[config.mk]
export PLATFORM = asap7
export DESIGN_NAME = player_status_manager
export DESIGN_NICKNAME = d
export VERILOG_FILES = /design/src/rtl/player_status_manager.sv
export SDC_FILE = /design/constraint.sdc
export NUM_CORES = 1
export LEC_CHECK = 0
export ABC_AREA = 0
export ABC_CLOCK_PERIOD_IN_PS = 275
export BUFFER_PORTS_ARGS = -buffer_cell BUFx2_ASAP7_75t_R
export CAP_MARGIN = 30
export CORE_MARGIN = 1
export CORE_UTILIZATION = 57
export CORNER = TC
export CTS_CLUSTER_SIZE = 16
export DETAILED_ROUTE_END_ITERATION = 10
export MAX_ROUTING_LAYER = M5
export PLACE_DENSITY_LB_ADDON = 0.1
export SYNTH_ARGS = -nofsm -noshare
export SYNTH_HDL_FRONTEND = slang
export SYNTH_SLANG_ARGS = --single-unit
[constraint.sdc]
# times in ps, capacitances in fF
create_clock -name clk -period 275 [get_ports clk]
set_input_delay 0 -clock clk [delete_from_list [all_inputs] [get_ports clk]]
set_output_delay 0 -clock clk [all_outputs]
set_load 5 [all_outputs]
[src/rtl/player_status_manager.sv]
// rtl/player_status_manager.sv - per-frame player state from pixel-rate collision strobes
// Optional boost feature: define PLAYER_STATUS_BOOST_EN to build the boots flag and boost timer.
module player_status_manager #(
   parameter int INIT_LIVES    = 3,
   parameter int MAX_LIVES     = 5,
   parameter int INVULN_FRAMES = 60,
   parameter int BOOST_FRAMES  = 150,
   parameter int INIT_BOMBS    = 1,
   parameter int MAX_BOMBS     = 4
) (
   input  logic       clk,
   input  logic       reset,
   input  logic       startOfFrame,
   input  logic       decrease_life,
   input  logic       life_collected,
   input  logic       boots_collected,
   input  logic       addBomb_collected,
   input  logic       bomb_placed,
   input  logic       bomb_returned,
   output logic [2:0] lives,
   output logic       game_over,
   output logic       invulnerable,
   output logic       speed_boost,
   output logic [2:0] bomb_capacity,
   output logic [2:0] bombs_in_use,
   output logic       can_place_bomb,
   output logic       life_lost_pulse
);

   localparam int IW = (INVULN_FRAMES > 1) ? $clog2(INVULN_FRAMES) : 1;
   localparam logic [2:0]    INIT_L   = 3'(INIT_LIVES);
   localparam logic [2:0]    MAX_L    = 3'(MAX_LIVES);
   localparam logic [2:0]    INIT_B   = 3'(INIT_BOMBS);
   localparam logic [2:0]    MAX_B    = 3'(MAX_BOMBS);
   localparam logic [IW-1:0] INV_LAST = IW'(INVULN_FRAMES - 1);

   typedef enum logic [1:0] {ALIVE, HIT, DEAD} state_t;

   state_t        state;
   logic [IW-1:0] invuln_cnt;
   logic          pend_hit;
   logic          pend_life;
   logic          pend_bomb;
   logic [2:0]    lives_up;
   logic          frame_apply;
   logic          place_ok;
   logic          ret_ok;

   // Frame-gated updates only happen while the player is still in the game
   always_comb begin
      frame_apply = startOfFrame && (state != DEAD);
      lives_up    = (pend_life && (lives < MAX_L)) ? lives + 3'd1 : lives;
   end

   // Bomb legality is evaluated from registered state every cycle
   always_comb begin
      can_place_bomb = !game_over && (bombs_in_use < bomb_capacity);
      place_ok       = bomb_placed && can_place_bomb;
      ret_ok         = bomb_returned && (bombs_in_use != 3'd0);
   end

   // Pending flags: strobes accumulate until the apply cycle; a strobe on the apply cycle seeds the next frame
   always_ff @(posedge clk) begin
      if (reset) begin
         pend_hit  <= 1'b0;
         pend_life <= 1'b0;
         pend_bomb <= 1'b0;
      end else if (startOfFrame) begin
         pend_hit  <= decrease_life;
         pend_life <= life_collected;
         pend_bomb <= addBomb_collected;
      end else begin
         pend_hit  <= pend_hit  | decrease_life;
         pend_life <= pend_life | life_collected;
         pend_bomb <= pend_bomb | addBomb_collected;
      end
   end

   // Lives FSM: pickup is applied before the hit so a full-health pickup+hit still costs a life
   always_ff @(posedge clk) begin
      if (reset) begin
         state           <= ALIVE;
         lives           <= INIT_L;
         game_over       <= 1'b0;
         invulnerable    <= 1'b0;
         invuln_cnt      <= '0;
         life_lost_pulse <= 1'b0;
      end else begin
         life_lost_pulse <= 1'b0;
         if (frame_apply) begin
            lives <= lives_up;
            case (state)
               ALIVE: begin
                  if (pend_hit) begin
                     life_lost_pulse <= 1'b1;
                     lives           <= lives_up - 3'd1;
                     if (lives_up == 3'd1) begin
                        state     <= DEAD;
                        game_over <= 1'b1;
                     end else begin
                        state        <= HIT;
                        invulnerable <= 1'b1;
                        invuln_cnt   <= INV_LAST;
                     end
                  end
               end
               HIT: begin
                  if (invuln_cnt == '0) begin
                     state        <= ALIVE;
                     invulnerable <= 1'b0;
                  end else begin
                     invuln_cnt <= invuln_cnt - IW'(1);
                  end
               end
               default: ;
            endcase
         end
      end
   end

   // Bomb capacity grows per frame; in-use count tracks placements and returns every cycle
   always_ff @(posedge clk) begin
      if (reset) begin
         bomb_capacity <= INIT_B;
         bombs_in_use  <= 3'd0;
      end else if (state != DEAD) begin
         if (frame_apply && pend_bomb && (bomb_capacity < MAX_B))
            bomb_capacity <= bomb_capacity + 3'd1;
         if (place_ok && !ret_ok)
            bombs_in_use <= bombs_in_use + 3'd1;
         else if (ret_ok && !place_ok)
            bombs_in_use <= bombs_in_use - 3'd1;
      end
   end

`ifdef PLAYER_STATUS_BOOST_EN
   localparam int BW = $clog2(BOOST_FRAMES + 1);
   localparam logic [BW-1:0] BOOST_LOAD = BW'(BOOST_FRAMES);

   logic          pend_boots;
   logic [BW-1:0] boost_cnt;

   // Boost timer: a pickup reloads rather than accumulates; speed_boost mirrors the next timer value
   always_ff @(posedge clk) begin
      if (reset) begin
         pend_boots  <= 1'b0;
         boost_cnt   <= '0;
         speed_boost <= 1'b0;
      end else begin
         pend_boots <= startOfFrame ? boots_collected : (pend_boots | boots_collected);
         if (frame_apply) begin
            if (pend_boots) begin
               boost_cnt   <= BOOST_LOAD;
               speed_boost <= 1'b1;
            end else if (boost_cnt != '0) begin
               boost_cnt   <= boost_cnt - BW'(1);
               speed_boost <= (boost_cnt != BW'(1));
            end
         end
      end
   end
`else
   logic unused_boots;
   assign unused_boots = boots_collected;
   assign speed_boost  = 1'b0;
`endif

endmodule
==> results.yml, run 1 <==
clocking:
  h-tree-depth: 1
  clkTransAtPathRegs_ps: 40
  clockRootBuffer: "BUFx2"
  clock-sinks: 23
  numCtsBuffers: 3
  cts_tree: "done"
  clock_latency_ps: 49
  clockBufferDepth: 2
grt:
  grt_pass1_vias: 1538
  grt.total_usage: 0.0999
  grt_max_degree: 13
  overflow: 0
  grt_first_pass_wirelength_um: 655
critical_path:
  cp_slowest_cell: "DFFHQNx2"
  path_class: "flop to primary output"
  arrival_ps: 266
  path_cells: "AND2x2, MAJx2, MAJx2, AND2x2, BUFx2"
  end_kind: "primary output"
  start_kind: "flop"
  reg2reg_from: "lives[0]"
  slowest_delay_ps: 83
  crit_start: "bombs_in_use[0]"
  cp.buffers_inverters: 1
  crit_family: "flip-flops"
  required_ps: 275
  path_max_fanout: 6
finish:
  drive_gt1_frac: 0.478
  area_delta_synth_final_pct: 17.6
  fill_cells: 200
  finalNetCount: 215
  num_antenna_cells: 0
  fin_util: 0.690
hold_path:
  worst_hold_path_type: "input port to flop"
  hold_start: "bomb_returned"
synthesis:
  synth.area.top_cells: "DFFHQNx1, AO21x1, OA21x2"
  synth_top_area_frac: 0.318
  syn-num-nets: 178
  syn_area_per_cell_um2: 0.125
  synth_area_um2: 21.1
  synth_area_leader_cell: "DFFHQNx1"
  synth_seq_cells: 23
  yosysMostFrequentCell: "DFFHQNx1"
  ys_dominant_reg_cell: "DFFHQNx1"
  synth_warnings: 1
  ys_seq_area_frac: 0.318
  ys_types: 40
  synth_common_cells: "DFFHQNx1, INVx1, AO21x1"
  synth-async-reset-ratio: 0
  syn_inst: 169
power_and_ir_drop:
  peakVddDrop_mv: 4.20
  pwr_density_cell_mw_per_mm2: 14100
  p_leak_nw: 22.2
  report.power.total_mw: 0.348
placement:
  hpwlAfterDp_um: 291
  dp_slack_ps: 15.7
  gp_congestion: 0.548
  io_buffers: 20
timing:
  min_period_over_period: 0.966
  drv_slew: 0
  hold_violations: 0
  worst_pin_slew_ps: 83.4
  whs_ps: 4.86
  setup-violations-final: 0
  tns_ps: 0
  rsz0062_at_grt: "false"
  maxSlewHeadroom: 0.739
  worst_slack_ps: 9.28
  finalCriticalPeriod_ps: 266
  fin_worst_skew_ps: 3.78
  timing.fmax_ghz: 3.76
drt:
  drc: 0
  postRouteAntennaNets: 0
  wl_m4_um: 25
  wl_m3_um: 195
  drt-initial-drc-count: 54
  wl_m2_um: 159
  finalWirelength_um: 389
  first_pass_iters: 2
  vias: 1572
  post_drt_wl_per_cell_um: 1.56
  viasPerCell: 6.31
floorplan:
  design.core.area_um2: 35.9
  placementRows: 22
  die-area_um2: 65.3
  start_util: 0.586
  fp.dieW_um: 8.08
  num_io_pins: 23
  dieHeight_um: 8.08
job:
  cap_violations: 0
run_status:
  outcome: "completed"
## repair_timing
action,4_1_cts,5_1_grt
setup buffers,0,1
hold buffers,13,0
resized for setup,0,1
endpoints found under the setup margin,0,1
hold endpoints to repair,12,0
## kinds of logic after synthesis
logic type / after synthesis / share of synthesized area
adder cells (fa/ha/maj): 2 / 0.0125
AND/OR/NAND/NOR: 55 / 0.241
other: 1 / 0.00208
buffers and inverters: 32 / 0.104
flip-flops: 23 / 0.318
XOR/XNOR: 5 / 0.0394
AO/OA/AOI/OAI: 51 / 0.282
## cell type report
type,count,area (um2),share of cell area
multi-input cells,113,12.1,0.489
flip-flops and latches,23,6.72,0.271
repair buffers,40,3.02,0.122
inverters,24,1.30,0.0524
well taps,44,1.28,0.0518
clock buffers,4,0.292,0.0118
tie cells,1,0.0437,0.00177
## sequential cells by signal, indices dropped and copies added, names as in the netlist
register and count:
invuln_cnt 6, bomb_capacity 3, bombs_in_use 3, lives 3, state 2, game_over 1, invulnerable 1, life_lost_pulse 1
pend_bomb 1, pend_hit 1, pend_life 1
## metrics by stage
stage / std cells / cell area [um2]
CTS: 248 / 24.7
finish: 249 / 24.8
floorplan: 169 / 21.1
global route: 249 / 24.8
detailed placement: 231 / 23.4
global placement: 231 / 23.4
## cells in the final DEF (no fill, tap or decap), types with 2 or more instances in the layout
master,count
BUFx2,37
DFFHQNx1,22
INVx1,15
AO21x1,13
AND2x2,12
NAND2x1,12
OA21x2,11
NOR2x1,8
AND3x1,7
AOI21x1,7
OA211x2,7
OR3x1,7
BUFx3,7
INVx2,6
OR4x1,3
XNOR2x2,3
INVx3,2
MAJx2,2
AND3x2,2
OAI21x1,2
## where the power goes
| part | switching [mW] | leakage [nW] | internal [mW] |
|---|---|---|---|
| Sequential | 0.0174 | 5.18 | 0.117 |
| Clock | 0.0310 | 0.273 | 0.0149 |
| Combinational | 0.0838 | 16.7 | 0.0844 |
## routing by layer
metal	up-vias	track usage	part of all wire
M7	-	-	0
M6	0	-	0
M5	0	0.0218	0.021
M4	13	0.0151	0.064
M3	76	0.161	0.50
M2	838	0.172	0.41
M1	645	-	-
## worst min-delay path: stages
cell and delay, ps:
BUFx2 17, NOR2x1 15, AOI22x1 16, OAI21x1 10, AND3x2 18
## worst paths after layout
kind                                        end  slack [ps]  cells after the start
worst min register to register    invuln_cnt[2]          66                      2
worst min-delay path            bombs_in_use[1]           5                      5
worst max register to register    invuln_cnt[1]          10                      5
worst max-delay path             can_place_bomb           9                      5
No activity file was read; power rests on OpenSTA's default activity.
==> inputs of run 2 (changes only) <==
--- a/config.mk
+++ b/config.mk
@@ -15,7 +15,8 @@
 export CTS_CLUSTER_SIZE = 16
 export DETAILED_ROUTE_END_ITERATION = 10
 export MAX_ROUTING_LAYER = M5
-export PLACE_DENSITY_LB_ADDON = 0.1
+export PLACE_DENSITY = 0.81
+export RECOVER_POWER = 100
 export SYNTH_ARGS = -nofsm -noshare
 export SYNTH_HDL_FRONTEND = slang
 export SYNTH_SLANG_ARGS = --single-unit
==> results.yml, run 2 (same netlist as run 1, synthesis figures left out) <==
run_status:
  outcome: "completed"
grt:
  use_m2: 0.155
  grt_first_pass_wirelength_um: 613
  grt_util_m4: 0.0201
  grtUsagem3: 0.150
  busiest_layer: "M2"
  grt_max_degree: 13
  grt_pass1_vias: 1478
  overflow: 0
  grt.total_usage: 0.0927
drt:
  vias: 1554
  wl_m3_um: 181
  post_drt_wl_per_cell_um: 1.43
  postRouteAntennaNets: 0
  drc: 0
  first_pass_iters: 5
  viasPerCell: 6.27
  drt-initial-drc-count: 41
  wl_m4_um: 29
  finalWirelength_um: 355
  wl_m2_um: 131
job:
  cap_violations: 0
floorplan:
  placementRows: 22
  design.core.area_um2: 35.9
  dieHeight_um: 8.08
  fp.dieW_um: 8.08
  start_util: 0.586
  die-area_um2: 65.3
  num_io_pins: 23
timing:
  maxSlewHeadroom: 0.711
  whs_ps: 2.31
  hold_violations: 0
  min_period_over_period: 0.966
  rsz0062_at_grt: "false"
  timing.fmax_ghz: 3.76
  tns_ps: 0
  worst_pin_slew_ps: 92.5
  drv_slew: 0
  setup-violations-final: 0
  fin_worst_skew_ps: 4.28
  finalCriticalPeriod_ps: 266
critical_path:
  rr_worst_depth: 6
  path_cells: "INVx2, AND2x2, MAJx2, MAJx2, AND2x2, BUFx2"
  reg2reg_from: "bombs_in_use[2]"
  cp.buffers_inverters: 2
  path_class: "flop to primary output"
  crit_start: "bomb_capacity[0]"
  r2r-end: "bombs_in_use[0]"
  cp.depth: 6
  slowest_delay_ps: 76
  required_ps: 275
  path_max_fanout: 5
  critPathCapture: "can_place_bomb"
  arrival_ps: 266
  end_kind: "primary output"
  crit_family: "flip-flops"
  cp_slowest_cell: "DFFHQNx1"
  start_kind: "flop"
  reg2reg_setup_slack_ps: 13
finish:
  num_antenna_cells: 0
  drive_gt1_frac: 0.451
  regMostFlops: "invuln_cnt"
  final_common_cell: "BUFx2"
  final_cell_mix: "BUFx2, DFFHQNx1, INVx1"
  largest_reg_flops: 6
  finalNetCount: 214
  area_delta_synth_final_pct: 16.7
  final_cell_area_um2: 24.6
  fill_cells: 209
clocking:
  clockBufferDepth: 2
  cts_tree: "done"
  h-tree-depth: 1
  clkTransAtPathRegs_ps: 38
  cts_resized: 0
  clockRootBuffer: "BUFx2"
  numCtsBuffers: 3
  clock-sinks: 23
  clock_latency_ps: 49
power_and_ir_drop:
  seq_power_share: 0.391
  combPwrFrac: 0.480
  p_sw_frac: 0.374
  power.switching_mw: 0.129
  p_leak_nw: 21.7
  clockPowerShare: 0.130
  intPower_mw: 0.215
  pwr_density_cell_mw_per_mm2: 14000
  peakVddDrop_mv: 4.90
hold_path:
  worst_hold_path_type: "input port to flop"
placement:
  hpwlAfterDp_um: 267
  io_buffers: 20
  place_area_um2: 23.4
  gp_congestion: 0.515
## run 2: what timing repair did
| item | CTS | global route |
|---|---|---|
| endpoints found under the hold margin | 12 | 0 |
| hold buffers | 13 | 0 |
| setup buffers | 0 | 0 |
## run 2: final cells by class
type | count | area, um2 | area share
clock buffer | 4 | 0.292 | 0.0119
inverter | 24 | 1.24 | 0.0504
tie | 1 | 0.0437 | 0.00178
sequential | 23 | 6.71 | 0.273
multi-input combinational | 113 | 12.1 | 0.493
tap | 44 | 1.28 | 0.0522
timing repair buffer | 39 | 2.90 | 0.118
## run 2: routing by layer
layer / vias to the layer above / part of all wire
M1: 644 / -
M2: 805 / 0.37
M3: 85 / 0.51
M4: 20 / 0.082
M5: 0 / 0.037
M6: 0 / 0
M7: - / 0
## run 2: power groups by stage
stage                     Sequential, mW  Combinational (mW)  Clock [mW]
after CTS                          0.134               0.166      0.0450
after floorplan                    0.130               0.155           0
after global placement             0.139               0.160           0
after global routing               0.135               0.173      0.0470
after detailed placement           0.139               0.162           0
final                              0.134               0.165      0.0445
## run 2: worst min path at each step
stage | start | endpoint | depth (start not counted)
finish | bomb_returned | bombs_in_use[1] | 5
global placement | addBomb_collected | pend_bomb | 2
floorplan | addBomb_collected | pend_bomb | 1
detailed placement | addBomb_collected | pend_bomb | 2
global route | bomb_returned | bombs_in_use[1] | 5
CTS | bomb_returned | bombs_in_use[1] | 5
## run 2: metrics by stage
stage	utilization	setup slack, ps	cells	total power, mW
after floorplan	-	23.6	169	0.285
after global placement	0.652	16.8	231	0.299
after detailed placement	0.652	16.0	231	0.301
after CTS	0.687	9.79	248	0.345
after global routing	0.684	2.35	248	0.355
final	0.684	9.34	248	0.343
## run 2: worst register-to-register path, delay by kind of cell, from the launching register on
kind | cells | stage delay (ps)
buf+inv | 1 | 40
compound gates | 3 | 100
simple gates | 1 | 20
flops | 1 | 74
xor+xnor | 1 | 22
==> inputs of run 3 (changes only) <==
--- a/config.mk
+++ b/config.mk
@@ -5,7 +5,7 @@
 export SDC_FILE = /design/constraint.sdc
 export NUM_CORES = 1
 export LEC_CHECK = 0
-export ABC_AREA = 0
+export ABC_AREA = 1
 export ABC_CLOCK_PERIOD_IN_PS = 275
 export BUFFER_PORTS_ARGS = -buffer_cell BUFx2_ASAP7_75t_R
 export CAP_MARGIN = 30
==> results.yml, run 3 <==
synthesis:
  synth_top_area_frac: 0.337
  synth-async-reset-ratio: 0
  syn-num-nets: 181
  yosysMostFrequentCell: "INVx1"
  synth_common_cells: "INVx1, DFFHQNx1, AO21x1, NOR2x1, AOI21x1"
  ys_dominant_reg_cell: "DFFHQNx1"
  synth_area_um2: 19.9
  synth_warnings: 1
  synth_seq_cells: 23
  ys_seq_area_frac: 0.337
  ys_types: 23
  syn_area_per_cell_um2: 0.116
  syn_inst: 172
  synth.area.top_cells: "DFFHQNx1, AOI21x1, AO21x1"
  synth_area_leader_cell: "DFFHQNx1"
finish:
  largest_reg_flops: 6
  num_antenna_cells: 0
  finalNetCount: 223
  drive_gt1_frac: 0.338
  fin_util: 0.732
  final_common_cell: "BUFx2"
  final_cell_area_um2: 24.2
  area_delta_synth_final_pct: 21.6
  regMostFlops: "invuln_cnt"
  final_cell_mix: "BUFx2, INVx1, DFFHQNx1"
clocking:
  cts_resized: 0
  numCtsBuffers: 3
  clkTransAtPathRegs_ps: 38
  clockRootBuffer: "BUFx2"
  h-tree-depth: 1
  clock-sinks: 23
  clockBufferDepth: 2
  clock_latency_ps: 48
  cts_tree: "done"
grt:
  grt_pass1_vias: 1484
  grt_first_pass_wirelength_um: 597
  overflow: 0
  grt_max_degree: 14
  grt.total_usage: 0.0975
drt:
  drt-initial-drc-count: 19
  drc: 0
  first_pass_iters: 2
  viasPerCell: 5.88
  postRouteAntennaNets: 0
  vias: 1499
  finalWirelength_um: 342
  post_drt_wl_per_cell_um: 1.34
timing:
  tns_ps: 0
  hold_violations: 0
  timing.fmax_ghz: 3.77
  finalCriticalPeriod_ps: 265
  maxSlewHeadroom: 0.648
  min_period_over_period: 0.964
  setup-violations-final: 0
  fin_worst_skew_ps: 4.67
  worst_pin_slew_ps: 113
  drv_slew: 0
power_and_ir_drop:
  p_leak_nw: 20.4
  peakVddDrop_mv: 10.2
  pwr_density_cell_mw_per_mm2: 15200
critical_path:
  required_ps: 312
  arrival_ps: 302
  end_kind: "flop"
  start_kind: "flop"
  path_max_fanout: 5
  path_class: "flop to flop"
placement:
  hpwlAfterDp_um: 275
  place_area_um2: 22.8
  gp_congestion: 0.534
  io_buffers: 20
floorplan:
  placementRows: 21
  fp.dieW_um: 7.91
  design.core.area_um2: 33.1
  num_io_pins: 23
  dieHeight_um: 7.91
  die-area_um2: 62.6
  start_util: 0.602
run_status:
  outcome: "completed"
hold_path:
  worst_hold_path_type: "input port to flop"
job:
  cap_violations: 0
## run 3: cell count changes after synthesis, sizes merged, moves of 3 or more
cell / change
AND2: -4
AND3: +4
AOI21: +8
BUF: -4
INV: +9
NOR2: +9
OA21: -3
OA211: -7
OAI21: +10
OR3: -4
OR4: -3
XNOR2: -3
## run 3: through the flow
stage                     total power [mW]  hold WS, ps  setup slack, ps  std cells
after CTS                            0.367         11.7             6.29        253
after floorplan                      0.286         2.57            -11.5        172
final                                0.369         12.1             9.92        255
after detailed placement             0.324         23.7             9.05        236
after global routing                 0.381         12.2           -0.128        255
after global placement               0.320         23.7             15.2        236
## run 3: area by class of cell
type                       count  area, um2
inverter                      33       1.53
multi-input combinational    111       11.3
tap                           42       1.22
timing repair buffer          41       3.11
tie                            1     0.0437
sequential                    23       6.72
fill                         169       8.85
clock buffer                   4      0.292
## run 3: cells by family (layout without fill, tap and decap cells)
group,count (synthesis),after routing,share of synthesized area
other,1,1,0.00220
buffers and inverters,37,78,0.0937
AOI/OAI and AO/OA,52,52,0.277
xor gates and xnor gates,4,4,0.0322
and+or+nand+nor,55,55,0.258
DFF,23,23,0.337
## run 3: report_power, final
group          switching, mW  internal (mW)  leakage (nW)  total [mW]
Combinational          0.112         0.0820          14.9       0.194
Clock                 0.0288         0.0149         0.273      0.0437
Sequential            0.0129          0.117          5.19       0.130
Total                  0.154          0.214          20.4       0.369
## run 3: timing repair
action / CTS / global route
setup endpoints to repair: 0 / 1
hold endpoints to repair: 13 / 0
hold buffers: 13 / 0
setup buffers: 0 / 2
## run 3: layer usage
layer	routed length, um	track usage	vias to the layer above
M1	-	-	628
M2	122	0.150	796
M3	183	0.170	65
M4	29	0.0186	10
M5	7	0.0221	0
M6	0	-	0
M7	0	-	-
## run 3: worst paths after layout
path,start,end,slack [ps],cells after the start
setup / recovery,bombs_in_use[1],bombs_in_use[0],10,9
hold / removal,bomb_returned,bombs_in_use[2],12,6
setup reg to reg,bombs_in_use[1],bombs_in_use[0],10,9
hold reg to reg,invulnerable,invulnerable,53,1
## run 3: critical path: stages (launching register included)
cell and delay, ps:
DFFHQNx2 83, INVx5 18, NOR2x1 15, NOR2x1 16, AOI21x1 18, NAND3x2 21
AOI21x1 20, BUFx3 27, AOI21x1 12, OA21x2 23
